The PDK used here is ASAP7 with modified .lib files: the timing, capacitance and power values were changed, while the .lef, .gds and wire RC files are unchanged. All results below are for the modified .lib, and differ from what the original PDK gives.

[config.mk]
export PLATFORM = asap7
export DESIGN_NAME = search_path_pipe_flat
export DESIGN_NICKNAME = d
export VERILOG_FILES = /design/src/rtl/search_path_pipe_pkg.sv /design/src/rtl/search_path_pipe_if.sv /design/src/rtl/search_pipe_stage.sv /design/src/rtl/search_path_pipe.sv /design/src/flat_wrapper.sv
export SDC_FILE = /design/constraint.sdc
export NUM_CORES = 1
export LEC_CHECK = 0
export BC_NLDM_LIB_FILES = /design/modified/asap7sc7p5t_AO_RVT_FF_nldm_211120.lib /design/modified/asap7sc7p5t_INVBUF_RVT_FF_nldm_220122.lib /design/modified/asap7sc7p5t_OA_RVT_FF_nldm_211120.lib /design/modified/asap7sc7p5t_SIMPLE_RVT_FF_nldm_211120.lib /design/modified/asap7sc7p5t_SEQ_RVT_FF_nldm_220123.lib
export BUFFER_PORTS_ARGS = -buffer_cell BUFx4_ASAP7_75t_R
export CORE_MARGIN = 2.5
export CORE_UTILIZATION = 48
export CORNER = BC
export CTS_CLUSTER_DIAMETER = 10
export DETAILED_ROUTE_END_ITERATION = 8
export GPL_TIMING_DRIVEN = 0
export PLACE_DENSITY_LB_ADDON = 0.3
export REMOVE_ABC_BUFFERS = 1
export SLEW_MARGIN = 20
export SYNTH_ARGS = -nofsm -noshare
export SYNTH_HDL_FRONTEND = slang
export SYNTH_SLANG_ARGS = --single-unit
[constraint.sdc]
# times in ps, capacitances in fF
create_clock -name clk -period 127 [get_ports clk]
set_clock_uncertainty 5 [all_clocks]
set_input_delay 25.4 -clock clk [delete_from_list [all_inputs] [get_ports clk]]
set_output_delay 25.4 -clock clk [all_outputs]
set_load 1 [all_outputs]
[src/rtl/search_path_pipe_pkg.sv]
// Shared constants and helpers for the search_path_pipe elastic register pipeline.
package search_path_pipe_pkg;

  localparam int unsigned MinWidth   = 1;
  localparam int unsigned MinDepth   = 1;
  localparam logic        RstDataBit = 1'b0;

  // Enough bits to count 0..depth valid stages.
  function automatic int unsigned occ_width(input int unsigned depth);
    return $clog2(depth + 1);
  endfunction

endpackage

[src/rtl/search_path_pipe_if.sv]
// Valid/ready bus for search_path_pipe; occupancy present only with SEARCH_PATH_PIPE_OCC_EN.
interface search_path_pipe_if
  import search_path_pipe_pkg::*;
#(
  parameter int unsigned WIDTH = 8,
  parameter int unsigned DEPTH = 2
);
  logic             flush;
  logic             in_valid;
  logic             in_ready;
  logic [WIDTH-1:0] in_a;
  logic [WIDTH-1:0] in_b;
  logic             out_valid;
  logic             out_ready;
  logic [WIDTH-1:0] out_data;
  logic [WIDTH-1:0] out_data_n;
`ifdef SEARCH_PATH_PIPE_OCC_EN
  localparam int unsigned OccW = occ_width(DEPTH);
  logic [OccW-1:0]  occupancy;
`endif

  modport master (
    output flush, in_valid, in_a, in_b, out_ready,
    input  in_ready, out_valid, out_data, out_data_n
`ifdef SEARCH_PATH_PIPE_OCC_EN
    , input occupancy
`endif
  );

  modport slave (
    input  flush, in_valid, in_a, in_b, out_ready,
    output in_ready, out_valid, out_data, out_data_n
`ifdef SEARCH_PATH_PIPE_OCC_EN
    , output occupancy
`endif
  );

endinterface

[src/rtl/search_pipe_stage.sv]
// One elastic pipeline stage: valid/data register pair with a combinational ready chain.
module search_pipe_stage
  import search_path_pipe_pkg::*;
#(
  parameter int unsigned WIDTH = 8
) (
  input  logic             clk,
  input  logic             rst,
  input  logic             i_flush,
  input  logic             i_valid,
  input  logic [WIDTH-1:0] i_data,
  input  logic             i_ready,
  output logic             o_valid,
  output logic [WIDTH-1:0] o_data,
  output logic             o_ready
);

  logic             r_valid;
  logic [WIDTH-1:0] r_data;
  logic             w_load_data;

  assign o_ready     = ~r_valid | i_ready;
  // Data only moves with a valid word so bubbles never overwrite it.
  assign w_load_data = o_ready & i_valid & ~i_flush;

  always_ff @(posedge clk or posedge rst) begin
    if (rst) begin
      r_valid <= 1'b0;
    end else if (i_flush) begin
      r_valid <= 1'b0;
    end else if (o_ready) begin
      r_valid <= i_valid;
    end
  end

  always_ff @(posedge clk or posedge rst) begin
    if (rst) begin
      r_data <= {WIDTH{RstDataBit}};
    end else if (w_load_data) begin
      r_data <= i_data;
    end
  end

  assign o_valid = r_valid;
  assign o_data  = r_data;

endmodule

[src/rtl/search_path_pipe.sv]
// Elastic WIDTH x DEPTH register pipeline fed by in_a & in_b, with true and inverted outputs.
// Optional occupancy counter enabled by defining SEARCH_PATH_PIPE_OCC_EN.
module search_path_pipe
  import search_path_pipe_pkg::*;
#(
  parameter int unsigned WIDTH = 8,
  parameter int unsigned DEPTH = 2
) (
  input  logic                clk,
  input  logic                rst,
  search_path_pipe_if.slave   bus
);

  if (WIDTH < MinWidth || DEPTH < MinDepth) begin : g_param_err
    $error("search_path_pipe: WIDTH and DEPTH must be at least 1");
  end

  // Index 0 is the front end; index i+1 is the output of stage i.
  logic [DEPTH:0]            w_valid;
  logic [DEPTH:0][WIDTH-1:0] w_data;
  logic [DEPTH:0]            w_ready;

  assign w_valid[0]     = bus.in_valid;
  assign w_data[0]      = bus.in_a & bus.in_b;
  assign w_ready[DEPTH] = bus.out_ready;

  for (genvar i = 0; i < DEPTH; i++) begin : g_stage
    search_pipe_stage #(
      .WIDTH (WIDTH)
    ) u_stage (
      .clk     (clk),
      .rst     (rst),
      .i_flush (bus.flush),
      .i_valid (w_valid[i]),
      .i_data  (w_data[i]),
      .i_ready (w_ready[i+1]),
      .o_valid (w_valid[i+1]),
      .o_data  (w_data[i+1]),
      .o_ready (w_ready[i])
    );
  end

  assign bus.in_ready   = w_ready[0] & ~bus.flush;
  assign bus.out_valid  = w_valid[DEPTH] & ~bus.flush;
  assign bus.out_data   = w_data[DEPTH];
  assign bus.out_data_n = ~w_data[DEPTH];

`ifdef SEARCH_PATH_PIPE_OCC_EN
  localparam int unsigned OccW = occ_width(DEPTH);

  logic            w_xfer_in;
  logic            w_xfer_out;
  logic [OccW-1:0] r_occ;

  assign w_xfer_in  = bus.in_valid & bus.in_ready;
  assign w_xfer_out = bus.out_valid & bus.out_ready;

  always_ff @(posedge clk or posedge rst) begin
    if (rst) begin
      r_occ <= '0;
    end else if (bus.flush) begin
      r_occ <= '0;
    end else if (w_xfer_in && !w_xfer_out) begin
      r_occ <= r_occ + OccW'(1);
    end else if (w_xfer_out && !w_xfer_in) begin
      r_occ <= r_occ - OccW'(1);
    end
  end

  assign bus.occupancy = r_occ;
`endif

endmodule

[src/flat_wrapper.sv]
// flat-port wrapper written by rule: the top's interface ports become plain ports
module search_path_pipe_flat import search_path_pipe_pkg::*;
#(
  parameter int unsigned WIDTH = 8,
  parameter int unsigned DEPTH = 2
)
  (clk, rst, bus_flush, bus_in_valid, bus_in_a, bus_in_b, bus_out_ready, bus_in_ready, bus_out_valid, bus_out_data, bus_out_data_n);
  search_path_pipe_if #(.WIDTH(WIDTH), .DEPTH(DEPTH)) bus_i ();
  input  logic clk;
  input  logic rst;
  input wire logic [$bits(bus_i.flush)-1:0] bus_flush;
  input wire logic [$bits(bus_i.in_valid)-1:0] bus_in_valid;
  input wire logic [$bits(bus_i.in_a)-1:0] bus_in_a;
  input wire logic [$bits(bus_i.in_b)-1:0] bus_in_b;
  input wire logic [$bits(bus_i.out_ready)-1:0] bus_out_ready;
  output wire logic [$bits(bus_i.in_ready)-1:0] bus_in_ready;
  output wire logic [$bits(bus_i.out_valid)-1:0] bus_out_valid;
  output wire logic [$bits(bus_i.out_data)-1:0] bus_out_data;
  output wire logic [$bits(bus_i.out_data_n)-1:0] bus_out_data_n;
  assign bus_i.flush = bus_flush;
  assign bus_i.in_valid = bus_in_valid;
  assign bus_i.in_a = bus_in_a;
  assign bus_i.in_b = bus_in_b;
  assign bus_i.out_ready = bus_out_ready;
  assign bus_in_ready = bus_i.in_ready;
  assign bus_out_valid = bus_i.out_valid;
  assign bus_out_data = bus_i.out_data;
  assign bus_out_data_n = bus_i.out_data_n;
  search_path_pipe #(.WIDTH(WIDTH), .DEPTH(DEPTH)) u_core (.clk(clk), .rst(rst), .bus(bus_i));
endmodule
[asap7_excerpts/config.mk]
# Some lines of asap7/config.mk
# The design's config.mk overrides what is set with ?=.
export DONT_USE_CELLS          = *x1p*_ASAP7* *xp*_ASAP7*
export DONT_USE_CELLS          += SDF* ICG*
export IO_PLACER_H             ?= M4
export IO_PLACER_V             ?= M5
export MIN_ROUTING_LAYER       ?= M2
export MIN_CLK_ROUTING_LAYER   ?= M4
export MAX_ROUTING_LAYER       ?= M7
[asap7_excerpts/tech.lef]
# Some lines of asap7/lef/asap7_tech_1x_201209.lef
LAYER M2
  TYPE ROUTING ;
  DIRECTION HORIZONTAL ;
  WIDTH 0.018 ;
  PITCH 0.045 0.036 ;
END M2
LAYER M3
  TYPE ROUTING ;
  DIRECTION VERTICAL ;
  PITCH 0.036 ;
  WIDTH 0.018 ;
END M3
LAYER M4
  TYPE ROUTING ;
  DIRECTION HORIZONTAL ;
  PITCH 0.048 ;
  WIDTH 0.024 ;
END M4
LAYER M5
  TYPE ROUTING ;
  DIRECTION VERTICAL ;
  PITCH 0.048 ;
  WIDTH 0.024 ;
END M5
LAYER M6
  TYPE ROUTING ;
  DIRECTION HORIZONTAL ;
  PITCH 0.064 ;
  WIDTH 0.032 ;
END M6
LAYER M7
  TYPE ROUTING ;
  DIRECTION VERTICAL ;
  PITCH 0.064 ;
  WIDTH 0.032 ;
  TYPE ROUTING ;
  DIRECTION VERTICAL ;
END M7
# Some lines of asap7/lef/asap7sc7p5t_28_R_1x_220121a.lef
SITE asap7sc7p5t
  CLASS CORE ;
  SIZE 0.054 BY 0.270 ;
END asap7sc7p5t
[asap7_excerpts/setRC.tcl]
# Some lines of asap7/setRC.tcl
# kohm/um and fF/um, for estimates until the routed wires are extracted.
set_layer_rc -layer M2 -resistance 4.62311E-02 -capacitance 1.84542E-01
set_layer_rc -layer M3 -resistance 3.63251E-02 -capacitance 1.53955E-01
set_layer_rc -layer M4 -resistance 2.03083E-02 -capacitance 1.89434E-01
set_layer_rc -layer M5 -resistance 1.93005E-02 -capacitance 1.71593E-01
set_layer_rc -layer M6 -resistance 1.18619E-02 -capacitance 1.76146E-01
set_layer_rc -layer M7 -resistance 1.25311E-02 -capacitance 1.47030E-01
set_wire_rc -signal -resistance 3.23151E-02 -capacitance 1.73323E-01
set_wire_rc -clock -resistance 5.13971E-02 -capacitance 1.44549E-01
[asap7_excerpts/modified/cells.lib]
/* modified .lib: these are not the original PDK's values */
/* Excerpt of the modified library that the flow read. Cells: for some kinds of gate, the type with
   the most instances after synthesis (run 1). It also covers part of the worst setup path after
   layout (run 1). Delay tables are given for some arcs of that path, cut to the rows and columns
   near its slews and loads. Further tables are examples, with their first few index points only.
   All files have the units and conditions of the first. Everything else is left out. */
/* /design/modified/asap7sc7p5t_AO_RVT_FF_nldm_211120.lib (modified) */
library (asap7sc7p5t_AO_RVT_FF_nldm_211120) {
  delay_model : table_lookup;
  capacitive_load_unit (1,ff);
  leakage_power_unit : "1pW";
  time_unit : "1ps";
  voltage_unit : "1V";
  input_threshold_pct_fall : 50;
  input_threshold_pct_rise : 50;
  nom_voltage : 0.77;
  output_threshold_pct_fall : 50;
  output_threshold_pct_rise : 50;
  slew_lower_threshold_pct_fall : 10;
  slew_lower_threshold_pct_rise : 10;
  slew_upper_threshold_pct_fall : 90;
  slew_upper_threshold_pct_rise : 90;
  lu_table_template (delay_template_7x7_x1) {
    variable_1 : input_net_transition;
    variable_2 : total_output_net_capacitance;
  }
  cell (AO21x1_ASAP7_75t_R) {
    area : 0.08748;
    leakage_power () {
      value : 72.1733;
    }
    pin (Y) {
      direction : output;
      function : "(A1 * A2) + (B)";
      max_capacitance : 46.08;
      timing () {
        related_pin : "A1";
        timing_sense : positive_unate;
        timing_type : combinational;
        cell_rise (delay_template_7x7_x1) {
          index_1 ("5, 10, 20");
          index_2 ("0.72, 1.44");
          values ( \
            "8.85996, 10.4944", \
            "9.49082, 11.128", \
            "10.5353, 12.2024" \
          );
        }
      }
    }
    pin (A1) {
      direction : input;
      capacitance : 0.613808;
    }
    pin (A2) {
      direction : input;
      capacitance : 0.627831;
    }
    pin (B) {
      direction : input;
      capacitance : 0.628118;
    }
  }
}
/* /design/modified/asap7sc7p5t_INVBUF_RVT_FF_nldm_220122.lib (modified) */
library (asap7sc7p5t_INVBUF_RVT_FF_nldm_211120) {
  lu_table_template (delay_template_7x7_x1) {
    variable_1 : input_net_transition;
    variable_2 : total_output_net_capacitance;
  }
  power_lut_template (power_template_7x7_x1) {
    variable_1 : input_transition_time;
    variable_2 : total_output_net_capacitance;
  }
  cell (BUFx6f_ASAP7_75t_R) {
    area : 0.1458;
    leakage_power () {
      value : 245.274;
    }
    pin (Y) {
      direction : output;
      function : "A";
      max_capacitance : 184.32;
      timing () {
        related_pin : "A";
        timing_sense : positive_unate;
        timing_type : combinational;
        cell_fall (delay_template_7x7_x1) {
          index_1 ("5, 10");
          index_2 ("2.88, 5.76");
          values ( \
            "11.4289, 13.0271", \
            "13.0978, 14.6844" \
          );
        }
      }
    }
    pin (A) {
      direction : input;
      capacitance : 1.39982;
    }
  }
  cell (INVx1_ASAP7_75t_R) {
    area : 0.04374;
    leakage_power () {
      value : 39.4656;
    }
    pin (Y) {
      direction : output;
      function : "!A";
      max_capacitance : 46.08;
      timing () {
        related_pin : "A";
        timing_sense : negative_unate;
        timing_type : combinational;
        cell_rise (delay_template_7x7_x1) {
          index_1 ("5, 10, 20");
          index_2 ("0.72, 1.44, 2.88");
          values ( \
            "3.24328, 4.47649, 6.89132", \
            "4.16623, 5.52662, 7.93057", \
            "5.47239, 7.2794, 10.1268" \
          );
        }
      }
      internal_power () {
        related_pin : "A";
        rise_power (power_template_7x7_x1) {
          index_1 ("5, 10");
          index_2 ("0.72, 1.44, 2.88");
          values ( \
            "0.159236, 0.163999, 0.167906", \
            "0.153317, 0.156183, 0.159084" \
          );
        }
      }
    }
    pin (A) {
      direction : input;
      capacitance : 0.519624;
    }
  }
}
/* /design/modified/asap7sc7p5t_OA_RVT_FF_nldm_211120.lib (modified) */
library (asap7sc7p5t_OA_RVT_FF_nldm_211120) {
  lu_table_template (delay_template_7x7_x1) {
    variable_1 : input_net_transition;
    variable_2 : total_output_net_capacitance;
  }
  cell (OA21x2_ASAP7_75t_R) {
    area : 0.10206;
    leakage_power () {
      value : 76.9554;
    }
    pin (Y) {
      direction : output;
      function : "(A1 * B) + (A2 * B)";
      max_capacitance : 92.16;
      timing () {
        related_pin : "A1";
        timing_sense : positive_unate;
        timing_type : combinational;
        cell_rise (delay_template_7x7_x1) {
          index_1 ("5, 10, 20");
          index_2 ("1.44, 2.88, 5.76");
          values ( \
            "14.3599, 16.6833, 20.6631", \
            "15.7017, 18.0256, 22.0023", \
            "18.2743, 20.5743, 24.5429" \
          );
        }
      }
    }
    pin (A1) {
      direction : input;
      capacitance : 0.439033;
    }
    pin (A2) {
      direction : input;
      capacitance : 0.460428;
    }
    pin (B) {
      direction : input;
      capacitance : 0.451788;
    }
  }
}
/* /design/modified/asap7sc7p5t_SIMPLE_RVT_FF_nldm_211120.lib (modified) */
library (asap7sc7p5t_SIMPLE_RVT_FF_nldm_250407) {
  lu_table_template (delay_template_7x7) {
    variable_1 : input_net_transition;
    variable_2 : total_output_net_capacitance;
  }
  power_lut_template (power_template_7x7) {
    variable_1 : input_transition_time;
    variable_2 : total_output_net_capacitance;
  }
  cell (AND2x4_ASAP7_75t_R) {
    area : 0.1458;
    pin (Y) {
      direction : output;
      function : "(A * B)";
      max_capacitance : 184.32;
      timing () {
        related_pin : "B";
        timing_sense : positive_unate;
        timing_type : combinational;
        cell_fall (delay_template_7x7) {
          index_1 ("10, 20");
          index_2 ("2.88, 5.76");
          values ( \
            "15.3603, 17.6218", \
            "18.549, 20.8102" \
          );
        }
      }
    }
    pin (A) {
      direction : input;
      capacitance : 1.08316;
    }
    pin (B) {
      direction : input;
      capacitance : 1.04381;
    }
  }
  cell (AND5x1_ASAP7_75t_R) {
    area : 0.11664;
    cell_leakage_power : 34.1378;
    leakage_power () {
      value : 34.1378;
    }
    pin (Y) {
      direction : output;
      function : "(A * B * C * D * E)";
      max_capacitance : 368.64;
      internal_power () {
        related_pin : "E";
        rise_power (power_template_7x7) {
          index_1 ("5, 10");
          index_2 ("5.76, 11.52, 23.04");
          values ( \
            "0.373431, 0.375167, 0.365935", \
            "0.367477, 0.368111, 0.361423" \
          );
        }
      }
    }
    pin (A) {
      direction : input;
      capacitance : 0.54315;
    }
    pin (B) {
      direction : input;
      capacitance : 0.500197;
    }
    pin (C) {
      direction : input;
      capacitance : 0.498841;
    }
    pin (D) {
      direction : input;
      capacitance : 0.498532;
    }
    pin (E) {
      direction : input;
      capacitance : 0.537989;
    }
  }
  cell (NAND3x2_ASAP7_75t_R) {
    area : 0.2916;
    cell_leakage_power : 222.691;
    leakage_power () {
      value : 222.691;
    }
    pin (Y) {
      direction : output;
      function : "(!A) + (!B) + (!C)";
      max_capacitance : 92.16;
      timing () {
        related_pin : "A";
        timing_sense : negative_unate;
        timing_type : combinational;
        cell_rise (delay_template_7x7) {
          index_1 ("5, 10");
          index_2 ("1.44, 2.88, 5.76");
          values ( \
            "7.17024, 9.28946, 13.2798", \
            "8.71531, 10.7974, 14.8062" \
          );
        }
      }
    }
    pin (A) {
      direction : input;
      capacitance : 2.13941;
    }
    pin (B) {
      direction : input;
      capacitance : 2.0875;
    }
    pin (C) {
      direction : input;
      capacitance : 1.9368;
    }
  }
  cell (NOR2x1_ASAP7_75t_R) {
    area : 0.08748;
    cell_leakage_power : 40.3682;
    leakage_power () {
      value : 40.3682;
    }
    pin (Y) {
      direction : output;
      function : "(!A * !B)";
      max_capacitance : 46.08;
      timing () {
        related_pin : "A";
        timing_sense : negative_unate;
        timing_type : combinational;
        cell_rise (delay_template_7x7) {
          index_1 ("5, 10, 20");
          index_2 ("0.72, 1.44");
          values ( \
            "4.46188, 5.70414", \
            "5.26333, 6.54524", \
            "6.29585, 7.82425" \
          );
        }
      }
    }
    pin (A) {
      direction : input;
      capacitance : 0.926024;
    }
    pin (B) {
      direction : input;
      capacitance : 0.938561;
    }
  }
  cell (OR2x2_ASAP7_75t_R) {
    area : 0.08748;
    cell_leakage_power : 122.819;
    leakage_power () {
      value : 122.819;
    }
    pin (Y) {
      direction : output;
      function : "(A) + (B)";
      max_capacitance : 92.16;
    }
    pin (A) {
      direction : input;
      capacitance : 0.476519;
    }
    pin (B) {
      direction : input;
      capacitance : 0.474795;
    }
  }
  cell (OR3x2_ASAP7_75t_R) {
    area : 0.10206;
    pin (Y) {
      direction : output;
      function : "(A) + (B) + (C)";
      max_capacitance : 92.16;
      timing () {
        related_pin : "C";
        timing_sense : positive_unate;
        timing_type : combinational;
        cell_fall (delay_template_7x7) {
          index_1 ("10, 20, 40");
          index_2 ("1.44, 2.88");
          values ( \
            "21.7784, 24.2883", \
            "23.2398, 25.7463", \
            "25.7812, 28.341" \
          );
        }
      }
    }
    pin (A) {
      direction : input;
      capacitance : 0.543294;
    }
    pin (B) {
      direction : input;
      capacitance : 0.508901;
    }
    pin (C) {
      direction : input;
      capacitance : 0.534029;
    }
  }
  cell (TIEHIx1_ASAP7_75t_R) {
    area : 0.04374;
    cell_leakage_power : 0.605392;
    leakage_power () {
      value : 0.605392;
    }
    pin (H) {
      direction : output;
      function : "1";
    }
  }
}
/* /design/modified/asap7sc7p5t_SEQ_RVT_FF_nldm_220123.lib (modified) */
library (asap7sc7p5t_SEQ_RVT_FF_nldm_220123) {
  lu_table_template (delay_template_7x7) {
    variable_1 : input_net_transition;
    variable_2 : total_output_net_capacitance;
  }
  power_lut_template (passive_power_template_7x1) {
    variable_1 : input_transition_time;
  }
  cell (DFFASRHQNx1_ASAP7_75t_R) {
    area : 0.37908;
    leakage_power () {
      value : 143.003;
    }
    pin (QN) {
      direction : output;
      function : "IQN";
      max_capacitance : 46.08;
      timing () {
        related_pin : "CLK";
        timing_sense : non_unate;
        timing_type : rising_edge;
        cell_fall (delay_template_7x7) {
          index_1 ("20, 40");
          index_2 ("0.72, 1.44");
          values ( \
            "24.5141, 26.8643", \
            "27.0041, 29.3524" \
          );
        }
      }
    }
    pin (CLK) {
      direction : input;
      capacitance : 0.503152;
      internal_power () {
        when : "(!D * !RESETN * !SETN * !QN)";
        rise_power (passive_power_template_7x1) {
          index_1 ("5, 10");
          values ( \
            "0.377985, 0.372516" \
          );
        }
      }
    }
    pin (D) {
      direction : input;
      capacitance : 0.623429;
    }
    pin (RESETN) {
      direction : input;
      capacitance : 0.802909;
    }
    pin (SETN) {
      direction : input;
      capacitance : 1.16446;
    }
    ff (IQN,IQNN) {
      clear : "!SETN";
      clocked_on : "CLK";
      next_state : "!D";
      preset : "!RESETN";
    }
  }
}
The following results are with the modified .lib, not the original.
---- Use of the excerpt's cells after synthesis (run 1) ----
cells by type
  cell             count  area of all instances (µm²)
  INVx1            19     0.831
  DFFASRHQNx1      18     6.823
  AO21x1           9      0.787
  AND5x1           8      0.933
  OA21x2           8      0.816
  NOR2x1           2      0.175
  NAND3x2          1      0.292
  BUFx6f           1      0.146
  OR2x2            1      0.087
  TIEHIx1          1      0.044
  other types (7)  14     1.429
  all cells        82     12.364

---- Cell delays on the worst setup path of the routed design (run 1) ----
Loads are pin plus wire capacitance. Wire resistance can move a delay away from a plain table lookup.
start of the path
  path kind ............................... register to output
  launch clock arrival .................... 31.6 ps
arc by arc
  cell         timing arc  transitions  wire delay to the input (ps)  input transition (ps)  load (fF)  arc delay (ps)  output arrival (ps)
  DFFASRHQNx1  CLK->QN     rise->fall   0.0                           20.3                   1.41       26.8            58.4
  OR3x2        C->Y        fall->fall   0.1                           11.3                   2.42       23.5            81.9
  AND2x4       B->Y        fall->fall   0.4                           11.3                   1.56       14.7            97.0
  BUFx6f       A->Y        fall->fall   0.2                           6.2                    1.39       11.0            108.2
at the end point
  data arrival time ....................... 108.3 ps
  required time ........................... 96.6 ps
  path slack .............................. -11.7 ps

The following results are with the modified .lib, not the original.
==> results of run 1 <==
==> cells by family after synthesis <==
logic type,share of synthesized area [%]
flops,55.2
other cells,0.354
buf+inv,9.20
compound gates,20.6
simple gates,14.6
==> sequential cells by signal, summed over array words and instances (netlist names) <==
name,count
u_core.g_stage.u_stage.o_data,16
u_core.g_stage.u_stage.o_valid,2
==> final cells by class <==
| cell class | count | area [sq um] |
|---|---|---|
| multi-input combinational | 41 | 4.43 |
| fill | 126 | 5.89 |
| sequential | 18 | 6.82 |
| clock buffer | 3 | 0.219 |
| tie | 18 | 0.787 |
| inverter | 19 | 0.831 |
| timing repair buffer | 43 | 4.37 |
| tap | 36 | 1.05 |
==> synth_stat cells, drive strengths merged <==
| library cell | count | area share [%] |
|---|---|---|
| BUF | 3 | 2.5 |
| INV | 19 | 6.7 |
| NAND2 | 1 | 1.2 |
| AND2 | 1 | 0.71 |
| DFFASRHQN | 18 | 55 |
| AOI21 | 2 | 1.9 |
| AND5 | 8 | 7.5 |
| OR3 | 1 | 0.71 |
| NOR2 | 2 | 1.4 |
| AO21 | 16 | 12 |
| OR2 | 1 | 0.71 |
| NAND3 | 1 | 2.4 |
| TIEHI | 1 | 0.35 |
| OA21 | 8 | 6.6 |
==> worst paths after layout <==
path / startpoint / endpoint / cells after the start
setup / recovery: u_core.g_stage[1].u_stage.o_valid$_DFFE_PP0P_ / bus_in_ready / 3
hold / removal: bus_flush / u_core.g_stage[0].u_stage.o_valid$_DFFE_PP0P_ / 2
setup reg to reg: u_core.g_stage[1].u_stage.o_valid$_DFFE_PP0P_ / u_core.g_stage[1].u_stage.o_data[5]$_DFFE_PP0P_ / 5
hold reg to reg: u_core.g_stage[0].u_stage.o_data[7]$_DFFE_PP0P_ / u_core.g_stage[0].u_stage.o_data[7]$_DFFE_PP0P_ / 2
max in group asynchronous: rst / u_core.g_stage[1].u_stage.o_data[3]$_DFFE_PP0P_ / 2
min in group asynchronous: rst / u_core.g_stage[1].u_stage.o_data[2]$_DFFE_PP0P_ / 2
==> per-layer routing <==
| layer | up-vias | part of all wire, % |
|---|---|---|
| M5 | 0 | 5.9 |
| M2 | 453 | 33 |
| M1 | 376 | - |
| M7 | - | 0 |
| M3 | 57 | 40 |
| M6 | 0 | 0 |
| M4 | 13 | 20 |
==> per-stage QoR <==
step / power (mW) / cells / setup WS [ps]
after global placement: 0.484 / 170 / -21.1
after CTS: 0.581 / 176 / -12.2
final: 0.577 / 178 / -11.7
after global routing: 0.599 / 178 / -14.7
after floorplan: 0.372 / 96 / 12.9
after detailed placement: 0.488 / 170 / -21.9
==> cell usage in the layout (no fill, tap or decap) <==
master	count
AND2x4	1
TIEHIx1	18
OR2x2	1
AO21x1	9
AOI21x1	2
NAND3x2	1
BUFx4	36
NOR2x1	2
INVx1	19
DFFASRHQNx1	18
BUFx4f	1
BUFx2	3
AO21x2	7
OR3x2	1
AND5x1	8
OA21x2	8
NAND2x2	1
BUFx3	5
BUFx6f	1
==> timing repair <==
item | in CTS | in global routing
setup buffers | 3 | 2
pin swaps | 1 | 1
setup endpoints to repair | 1 | 1
gates resized for setup | 4 | 1
==> where the power goes <==
part	total, mW	leakage [nW]	switching, mW	internal (mW)
combinational	0.233	6.11	0.0764	0.157
clock	0.0931	0.123	0.0605	0.0327
sequential	0.251	1.53	0.0128	0.238
total	0.577	7.76	0.150	0.427
==> out/results.txt, run 1 <==
Crit. End Element: output port
cell row count: 18
Antenna Cells: 0
Post-CTS Hold Fix Bufs: 0
TritonCTS clock tree: built
setup TNS: -15.8 ps
CP Max Fanout: 2
final WL: 287 microns
Hold Fails Final Rpt: 0
sequential element share of the synthesized area: 55.2%
crit share post-route: 109%
Routability Congestion: 0.460
Core ar.: 24.4 sq um
Die H: 10.1 microns
H-Tree Depth: 1
drt wl/cell: 1.61 microns
Rel. slew slack: 78.0%
Clk pin slew, worst setup/hold paths: 20 ps
RSZ-0062 raised after global routing: yes
Avg Cell Area, Syn: 0.151 sq um
DPL Wire Length: 253 microns
WP buf/inv: 1
post-layout util: 75.9%
DRT antenna net count: 0
total track usage: 3.55%
endpoints failing setup: 2
Arr. time, crit path: 108 ps
I/O pins: 39
share of layout cells above drive strength 1: 46.5%
number of global-route vias before repair: 904
GR Util M4: 3.41%
setup ws final: -11.7 ps
Hold/Removal Path Class: input port to register
# DRC: 0
CTS Sinks: 18
Pleak: 7.76 nW
clock period minus worst slack: 139 ps
failing checks: negative setup slack
initial detailed-routing violation count: 10
via count: 899
outcome: complete, but fails checks
die area: 102 sq um
Die W: 10.1 microns
routed length on M2: 94 microns
design area: 18.5 sq um
CP max stage delay: 27 ps
Area Growth Syn to Fin: 49.8%
global-route wire length before repair: 445 microns
Final Max Tran Viols: 0
vias per cell: 5.05
GR Util M3: 6.28%
gr ovfl total: 0
port buffer count: 38
Synth warnings: 1
synthesized flop and latch total: 18
Post-Syn Area: 12.4 sq um
root buf cell: BUFx2
PD cells: 31200 nW/um^2
CP Launch Type: register
GR peak layer: M3
Worst-Margin Slew: 70.4 ps
DR WL M3: 116 microns
GR Layer Usage M2: 5.91%
Max VDD drop: 14.6 mV
Distinct cells, synth: 17
largest net degree at the start of global routing: 19
Max clock buf depth: 2
Mapped Cells: 82
Crit Path Class: register to output port
CTS Buf Count: 3
routed wl M4: 58 microns
hold slack: 1.11 ps
Placement Cell Area: 17.7 sq um
CP Cell Sequence: OR3x2, AND2x4, BUFx6f
Peak Freq: 7.21 GHz
First-pass DRT Iterations: 2
reg-to-reg slack, setup: 4 ps
Crit path required time: 97 ps
CP delay by family, top: simple AND/OR/NAND/NOR gates
Skew-Pair Late Insertion Delay: 32 ps
Post-layout nets: 165
MaxCap Viol Count: 0
crit path max-delay cell type: DFFASRHQNx1
initial core utilization: 50.7%
Power figures use the tool's default switching activity.
==> run 2: changes to the inputs <==
--- a/config.mk
+++ b/config.mk
@@ -10,6 +10,7 @@
 export CORE_MARGIN = 2.5
 export CORE_UTILIZATION = 48
 export CORNER = BC
+export CTS_BUF_LIST = BUFx8_ASAP7_75t_R BUFx16f_ASAP7_75t_R
 export CTS_CLUSTER_DIAMETER = 10
 export DETAILED_ROUTE_END_ITERATION = 8
 export GPL_TIMING_DRIVEN = 0
The following results are with the modified .lib, not the original.
==> run 2 against run 1 <==
  * The flow still finishes with violations (negative setup slack)
  * Clock-buffer cell count unchanged
  * Cell area increased by 1.7%
  * Via count increased by 2.3%
  * Wire length increased by 2.1%
  * Flip-flop and latch count unchanged
  * Sequential share of layout area decreased by 0.60 points
  * Hold slack improved by 0.75 ps
  * Die area unchanged
  * Critical path depth unchanged
  * Final cell count unchanged
  * Critical path type unchanged
  * Largest cell class unchanged
==> out/results.txt, run 2 (synthesized netlist as in run 1, its figures left out) <==
DRT antenna net count: 0 (unchanged)
vias per cell: 5.17 (was 5.05)
drt wl/cell: 1.65 microns (was 1.61 microns)
CP max stage delay: 25 ps (was 27 ps)
MaxCap Viol Count: 0 (unchanged)
Hold/Removal Path Class: input port to register (unchanged)
CTS Sinks: 18 (unchanged)
Crit Path Class: register to output port (unchanged)
Post-CTS Hold Fix Bufs: 0 (unchanged)
final WL: 293 microns (was 287 microns)
commonest non-fill, non-tap cell in the layout: BUFx4 (unchanged)
Die W: 10.1 microns (unchanged)
# DRC: 0 (unchanged)
CP delay by family, top: simple AND/OR/NAND/NOR gates (unchanged)
Placement Cell Area: 17.7 sq um (unchanged)
total track usage: 3.60% (was 3.55%)
pre-CTS setup slack: -21.9 ps (unchanged)
setup TNS: -13.7 ps (was -15.8 ps)
Crit path required time: 97 ps (about the same)
gr ovfl total: 0 (unchanged)
Pleak: 8.07 nW (was 7.76 nW)
Area Growth Syn to Fin: 52.2% (was 49.8%)
CTS Buf Count: 3 (unchanged)
Rel. slew slack: 78.1% (was 78.0%)
Clk pin slew, worst setup/hold paths: 10 ps (was 20 ps)
global-route wire length before repair: 456 microns (was 445 microns)
setup ws final: -10.6 ps (was -11.7 ps)
largest net degree at the start of global routing: 19 (unchanged)
crit path max-delay cell type: DFFASRHQNx1 (unchanged)
Hold Fails Final Rpt: 0 (unchanged)
Antenna Cells: 0 (unchanged)
Arr. time, crit path: 107 ps (was 108 ps)
RSZ-0062 raised after global routing: yes (unchanged)
WP buf/inv: 1 (unchanged)
Max clock buf depth: 2 (unchanged)
Final Max Tran Viols: 0 (unchanged)
I/O pins: 39 (unchanged)
H-Tree Depth: 1 (unchanged)
CP Cell Sequence: OR3x2, AND2x4, BUFx6f (unchanged)
outcome: complete, but fails checks (unchanged)
Crit. End Element: output port (unchanged)
Skew-Pair Late Insertion Delay: 32 ps (about the same)
port buffer count: 38 (unchanged)
number of global-route vias before repair: 905 (was 904)
PD cells: 35000 nW/um^2 (was 31200 nW/um^2)
clock period minus worst slack: 138 ps (was 139 ps)
Core ar.: 24.4 sq um (unchanged)
DPL Wire Length: 253 microns (unchanged)
Worst-Margin Slew: 70.1 ps (was 70.4 ps)
initial core utilization: 50.7% (unchanged)
CP Launch Type: register (unchanged)
share of layout cells above drive strength 1: 46.5% (unchanged)
CP Max Fanout: 2 (unchanged)
failing checks: negative setup slack (unchanged)
max reg flops: 16 (unchanged)
cell row count: 18 (unchanged)
Die H: 10.1 microns (unchanged)
endpoints failing setup: 2 (unchanged)
First-pass DRT Iterations: 2 (unchanged)
via count: 920 (was 899)
most frequent cells in the layout: BUFx4 (36), INVx1 (19), DFFASRHQNx1 (18), TIEHIx1 (18), AO21x1 (9) (unchanged)
crit share post-route: 108% (was 109%)
initial detailed-routing violation count: 10 (unchanged)
root buf cell: BUFx8 (was BUFx2)
design area: 18.8 sq um (was 18.5 sq um)
Routability Congestion: 0.460 (unchanged)
die area: 102 sq um (unchanged)
Max VDD drop: 16.9 mV (was 14.6 mV)
Post-layout nets: 165 (unchanged)
Peak Freq: 7.27 GHz (was 7.21 GHz)
TritonCTS clock tree: built (unchanged)
## run 2: worst reg2reg max path: cells and delay by family (launching register included)
family	cells	stage delay (ps)
compound gates	1	17
simple gates	2	40
buf+inv	2	26
flops	1	25
## run 2: final timing paths
kind                                                                 startpoint                                               to  slack (ps)  cells after the start
worst max-delay path              u_core.g_stage[1].u_stage.o_valid$_DFFE_PP0P_                                     bus_in_ready         -11                      3
worst min-delay path                                                  bus_flush    u_core.g_stage[0].u_stage.o_valid$_DFFE_PP0P_           2                      2
worst max register to register    u_core.g_stage[1].u_stage.o_valid$_DFFE_PP0P_  u_core.g_stage[1].u_stage.o_data[5]$_DFFE_PP0P_           5                      5
worst min register to register  u_core.g_stage[0].u_stage.o_data[7]$_DFFE_PP0P_  u_core.g_stage[0].u_stage.o_data[7]$_DFFE_PP0P_          24                      2
max in group asynchronous                                                   rst  u_core.g_stage[1].u_stage.o_data[3]$_DFFE_PP0P_          91                      2
min in group asynchronous                                                   rst  u_core.g_stage[1].u_stage.o_data[2]$_DFFE_PP0P_          13                      2
## run 2: power by group
part	switching (mW)	internal (mW)	total, mW	leakage (nW)
clock	0.0648	0.108	0.173	0.429
combinational	0.0769	0.157	0.234	6.11
sequential	0.0129	0.240	0.253	1.53
total	0.155	0.505	0.660	8.07
## run 2: metal layers
layer	GRT usage (%)	wire length, microns	part of all wire (%)	up-vias
M7	0	0	0	-
M6	0	0	0	0
M5	2.11	17	5.8	0
M4	3.41	58	20	13
M3	6.37	121	41	57
M2	6.09	95	32	474
M1	-	-	-	376
## run 2: stage by stage
stage,utilization [%],power (mW),hold slack [ps],std cells
floorplan,-,0.372,17.2,96
CTS,76.3,0.663,2.07,176
global placement,72.6,0.484,19.5,170
detailed placement,72.6,0.488,20.2,170
global route,77.1,0.680,2.14,178
finish,77.1,0.660,1.85,178
## run 2: area by class of cell
class / count / area, sq um
timing repair buffer: 43 / 4.37
tap: 36 / 1.05
multi-input combinational: 41 / 4.43
inverter: 19 / 0.831
fill: 105 / 5.58
sequential: 18 / 6.82
tie: 18 / 0.787
clock buffer: 3 / 0.525
## run 2: what timing repair did
item / 4_1_cts / 5_1_grt
setup buffers: 3 / 2
setup endpoints to repair: 1 / 1
gates resized for setup: 4 / 1
pin swaps: 1 / 1
==> run 3: changes to the inputs <==
--- a/config.mk
+++ b/config.mk
@@ -8,7 +8,7 @@
 export BC_NLDM_LIB_FILES = /design/modified/asap7sc7p5t_AO_RVT_FF_nldm_211120.lib /design/modified/asap7sc7p5t_INVBUF_RVT_FF_nldm_220122.lib /design/modified/asap7sc7p5t_OA_RVT_FF_nldm_211120.lib /design/modified/asap7sc7p5t_SIMPLE_RVT_FF_nldm_211120.lib /design/modified/asap7sc7p5t_SEQ_RVT_FF_nldm_220123.lib
 export BUFFER_PORTS_ARGS = -buffer_cell BUFx4_ASAP7_75t_R
 export CORE_MARGIN = 2.5
-export CORE_UTILIZATION = 48
+export CORE_UTILIZATION = 35
 export CORNER = BC
 export CTS_BUF_LIST = BUFx8_ASAP7_75t_R BUFx16f_ASAP7_75t_R
 export CTS_CLUSTER_DIAMETER = 10
The following results are with the modified .lib, not the original.
==> run 3 against run 2 <==
  * Sequential share of layout area is 0.084 points lower
  * Hold slack worse by 0.18 ps
  * The flow still finishes with violations (negative setup slack)
  * Fmax is 0.43% lower
  * Utilization is 21 points lower
  * Combinational power is 2% lower
  * Power is 0.80% higher
  * First-iteration DRC count is 20% lower
==> out/results.txt, run 3 (synthesized netlist as in run 1, its figures left out) <==
cell row count: 21 (was 18)
First-pass DRT Iterations: 2 (unchanged)
Placement Cell Area: 17.9 sq um (was 17.7 sq um)
worst r2r src: u_core.g_stage[1].u_stage.o_valid$_DFFE_PP0P_ (unchanged)
Hold/Removal Path Class: input port to register (unchanged)
DRT antenna net count: 0 (unchanged)
Crit. End Element: output port (unchanged)
Skew-Pair Late Insertion Delay: 33 ps (was 32 ps)
Peak Freq: 7.23 GHz (was 7.27 GHz)
MaxCap Viol Count: 0 (unchanged)
I/O pins: 39 (unchanged)
RSZ-0062 raised after global routing: yes (unchanged)
clock period minus worst slack: 138 ps (about the same)
CP Max Fanout: 2 (unchanged)
Antenna Cells: 0 (unchanged)
PD cells: 35200 nW/um^2 (was 35000 nW/um^2)
Pleak: 7.89 nW (was 8.07 nW)
most frequent cells in the layout: BUFx4 (37), INVx1 (19), DFFASRHQNx1 (18), TIEHIx1 (18), AO21x1 (9) (was BUFx4 (36), INVx1 (19), DFFASRHQNx1 (18), TIEHIx1 (18), AO21x1 (9))
failing checks: negative setup slack (unchanged)
Pint: 0.506 mW (was 0.505 mW)
setup TNS: -11.2 ps (was -13.7 ps)
global-route wire length before repair: 461 microns (was 456 microns)
drt wl/cell: 1.58 microns (was 1.65 microns)
share of layout cells above drive strength 1: 46.1% (was 46.5%)
H-Tree Depth: 1 (unchanged)
Final Max Tran Viols: 0 (unchanged)
Die H: 10.9 microns (was 10.1 microns)
TritonCTS clock tree: built (unchanged)
Worst-Margin Slew: 69.4 ps (was 70.1 ps)
commonest non-fill, non-tap cell in the layout: BUFx4 (unchanged)
Area Growth Syn to Fin: 52.6% (was 52.2%)
P_sw: 0.159 mW (was 0.155 mW)
Crit path required time: 97 ps (about the same)
Max clock buf depth: 2 (unchanged)
root buf cell: BUFx8 (unchanged)
post-layout util: 56.5% (was 77.1%)
routed length on M2: 105 microns (was 95 microns)
die area: 120 sq um (was 102 sq um)
Max VDD drop: 18.4 mV (was 16.9 mV)
largest net degree at the start of global routing: 19 (unchanged)
DPL Wire Length: 251 microns (was 253 microns)
Crit Path Class: register to output port (unchanged)
routed wl M4: 47 microns (was 58 microns)
DR WL M3: 121 microns (unchanged)
via count: 906 (was 920)
total track usage: 3.05% (was 3.60%)
outcome: complete, but fails checks (unchanged)
final WL: 290 microns (was 293 microns)
endpoints failing setup: 1 (was 2)
# DRC: 0 (unchanged)
CTS Sinks: 18 (unchanged)
Core ar.: 33.4 sq um (was 24.4 sq um)
worst hold start: bus_flush (unchanged)
design area: 18.9 sq um (was 18.8 sq um)
Worst Setup SP: u_core.g_stage[1].u_stage.o_valid$_DFFE_PP0P_ (unchanged)
setup ws final: -11.2 ps (was -10.6 ps)
Arr. time, crit path: 108 ps (was 107 ps)
Clk pin slew, worst setup/hold paths: 11 ps (was 10 ps)
Die W: 10.9 microns (was 10.1 microns)
max reg flops: 16 (unchanged)
Clk pwr share: 27.4% (was 26.2%)
Sw Ratio: 24.0% (was 23.4%)
CP Launch Type: register (unchanged)
initial core utilization: 37.0% (was 50.7%)
part of the power in combinational logic: 34.7% (was 35.4%)
Rel. slew slack: 78.3% (was 78.1%)
vias per cell: 4.95 (was 5.17)
number of global-route vias before repair: 939 (was 905)
Hold Fails Final Rpt: 0 (unchanged)
crit share post-route: 109% (was 108%)
port buffer count: 38 (unchanged)
Flop pwr share: 38.0% (was 38.3%)
initial detailed-routing violation count: 8 (was 10)
CTS Buf Count: 3 (unchanged)
gr ovfl total: 0 (unchanged)
Post-layout nets: 163 (was 165)
Routability Congestion: 0.446 (was 0.460)
[run 3: cell count changes in the layout (fill, tap and decap cells not counted)]
cell | previous run | this run
BUFx3 | 5 | 3
INVx2 | 0 | 1
BUFx4f | 1 | 0
BUFx4 | 36 | 37
[run 3: power groups by stage]
stage / sequential, mW / clock, mW / combinational (mW)
6_report: 0.252 / 0.182 / 0.230
5_1_grt: 0.254 / 0.191 / 0.244
4_1_cts: 0.253 / 0.183 / 0.236
3_5_place_dp: 0.257 / 0 / 0.231
2_1_floorplan: 0.259 / 0 / 0.113
3_3_place_gp: 0.257 / 0 / 0.229
[run 3: critical path, cell delays in order (launching register included)]
cell         delay, ps
DFFASRHQNx1         26
OR3x2               23
AND2x4              15
BUFx6f              11
[run 3: routing by layer]
layer,track usage [%],share of wire (%)
M3,5.38,42
M7,0,0
M4,2.77,16
M6,0,0
M2,5.24,36
M5,1.82,5.5
[run 3: metrics by stage]
step / worst slack, ps / total power [mW] / hold slack [ps] / cells
final: -11.2 / 0.665 / 1.67 / 183
after global routing: -14.4 / 0.689 / 0.946 / 183
after CTS: -11.0 / 0.672 / 1.77 / 183
after detailed placement: -21.4 / 0.488 / 20.5 / 176
after global placement: -21.5 / 0.486 / 19.6 / 176
after floorplan: 12.9 / 0.372 / 17.2 / 96
[run 3: cell type report]
| cell class | instances | area [sq um] |
|---|---|---|
| well taps | 42 | 1.22 |
| repair buffers | 41 | 4.18 |
| tie cells | 18 | 0.787 |
| clock buffers | 3 | 0.525 |
| multi-input cells | 41 | 4.43 |
| inverters | 19 | 0.831 |
| fillers | 188 | 14.5 |
| flip-flops and latches | 18 | 6.82 |
| clock inverters | 1 | 0.0583 |
[run 3: worst paths after layout]
path | to | slack [ps] | cells past startpoint
min reg2reg | u_core.g_stage[0].u_stage.o_data[7]$_DFFE_PP0P_ | 24 | 2
max reg2reg | u_core.g_stage[0].u_stage.o_data[4]$_DFFE_PP0P_ | 9 | 4
min | u_core.g_stage[0].u_stage.o_valid$_DFFE_PP0P_ | 2 | 2
max | bus_in_ready | -11 | 3
min in group asynchronous | u_core.g_stage[1].u_stage.o_valid$_DFFE_PP0P_ | 14 | 2
max in group asynchronous | u_core.g_stage[1].u_stage.o_data[2]$_DFFE_PP0P_ | 91 | 2
[run 3: timing repair]
item / in CTS / in global routing
pin swaps: 1 / 1
resized for setup: 4 / 0
hold buffers: 0 / 0
setup buffers: 3 / 1
endpoints found under the setup margin: 1 / 2
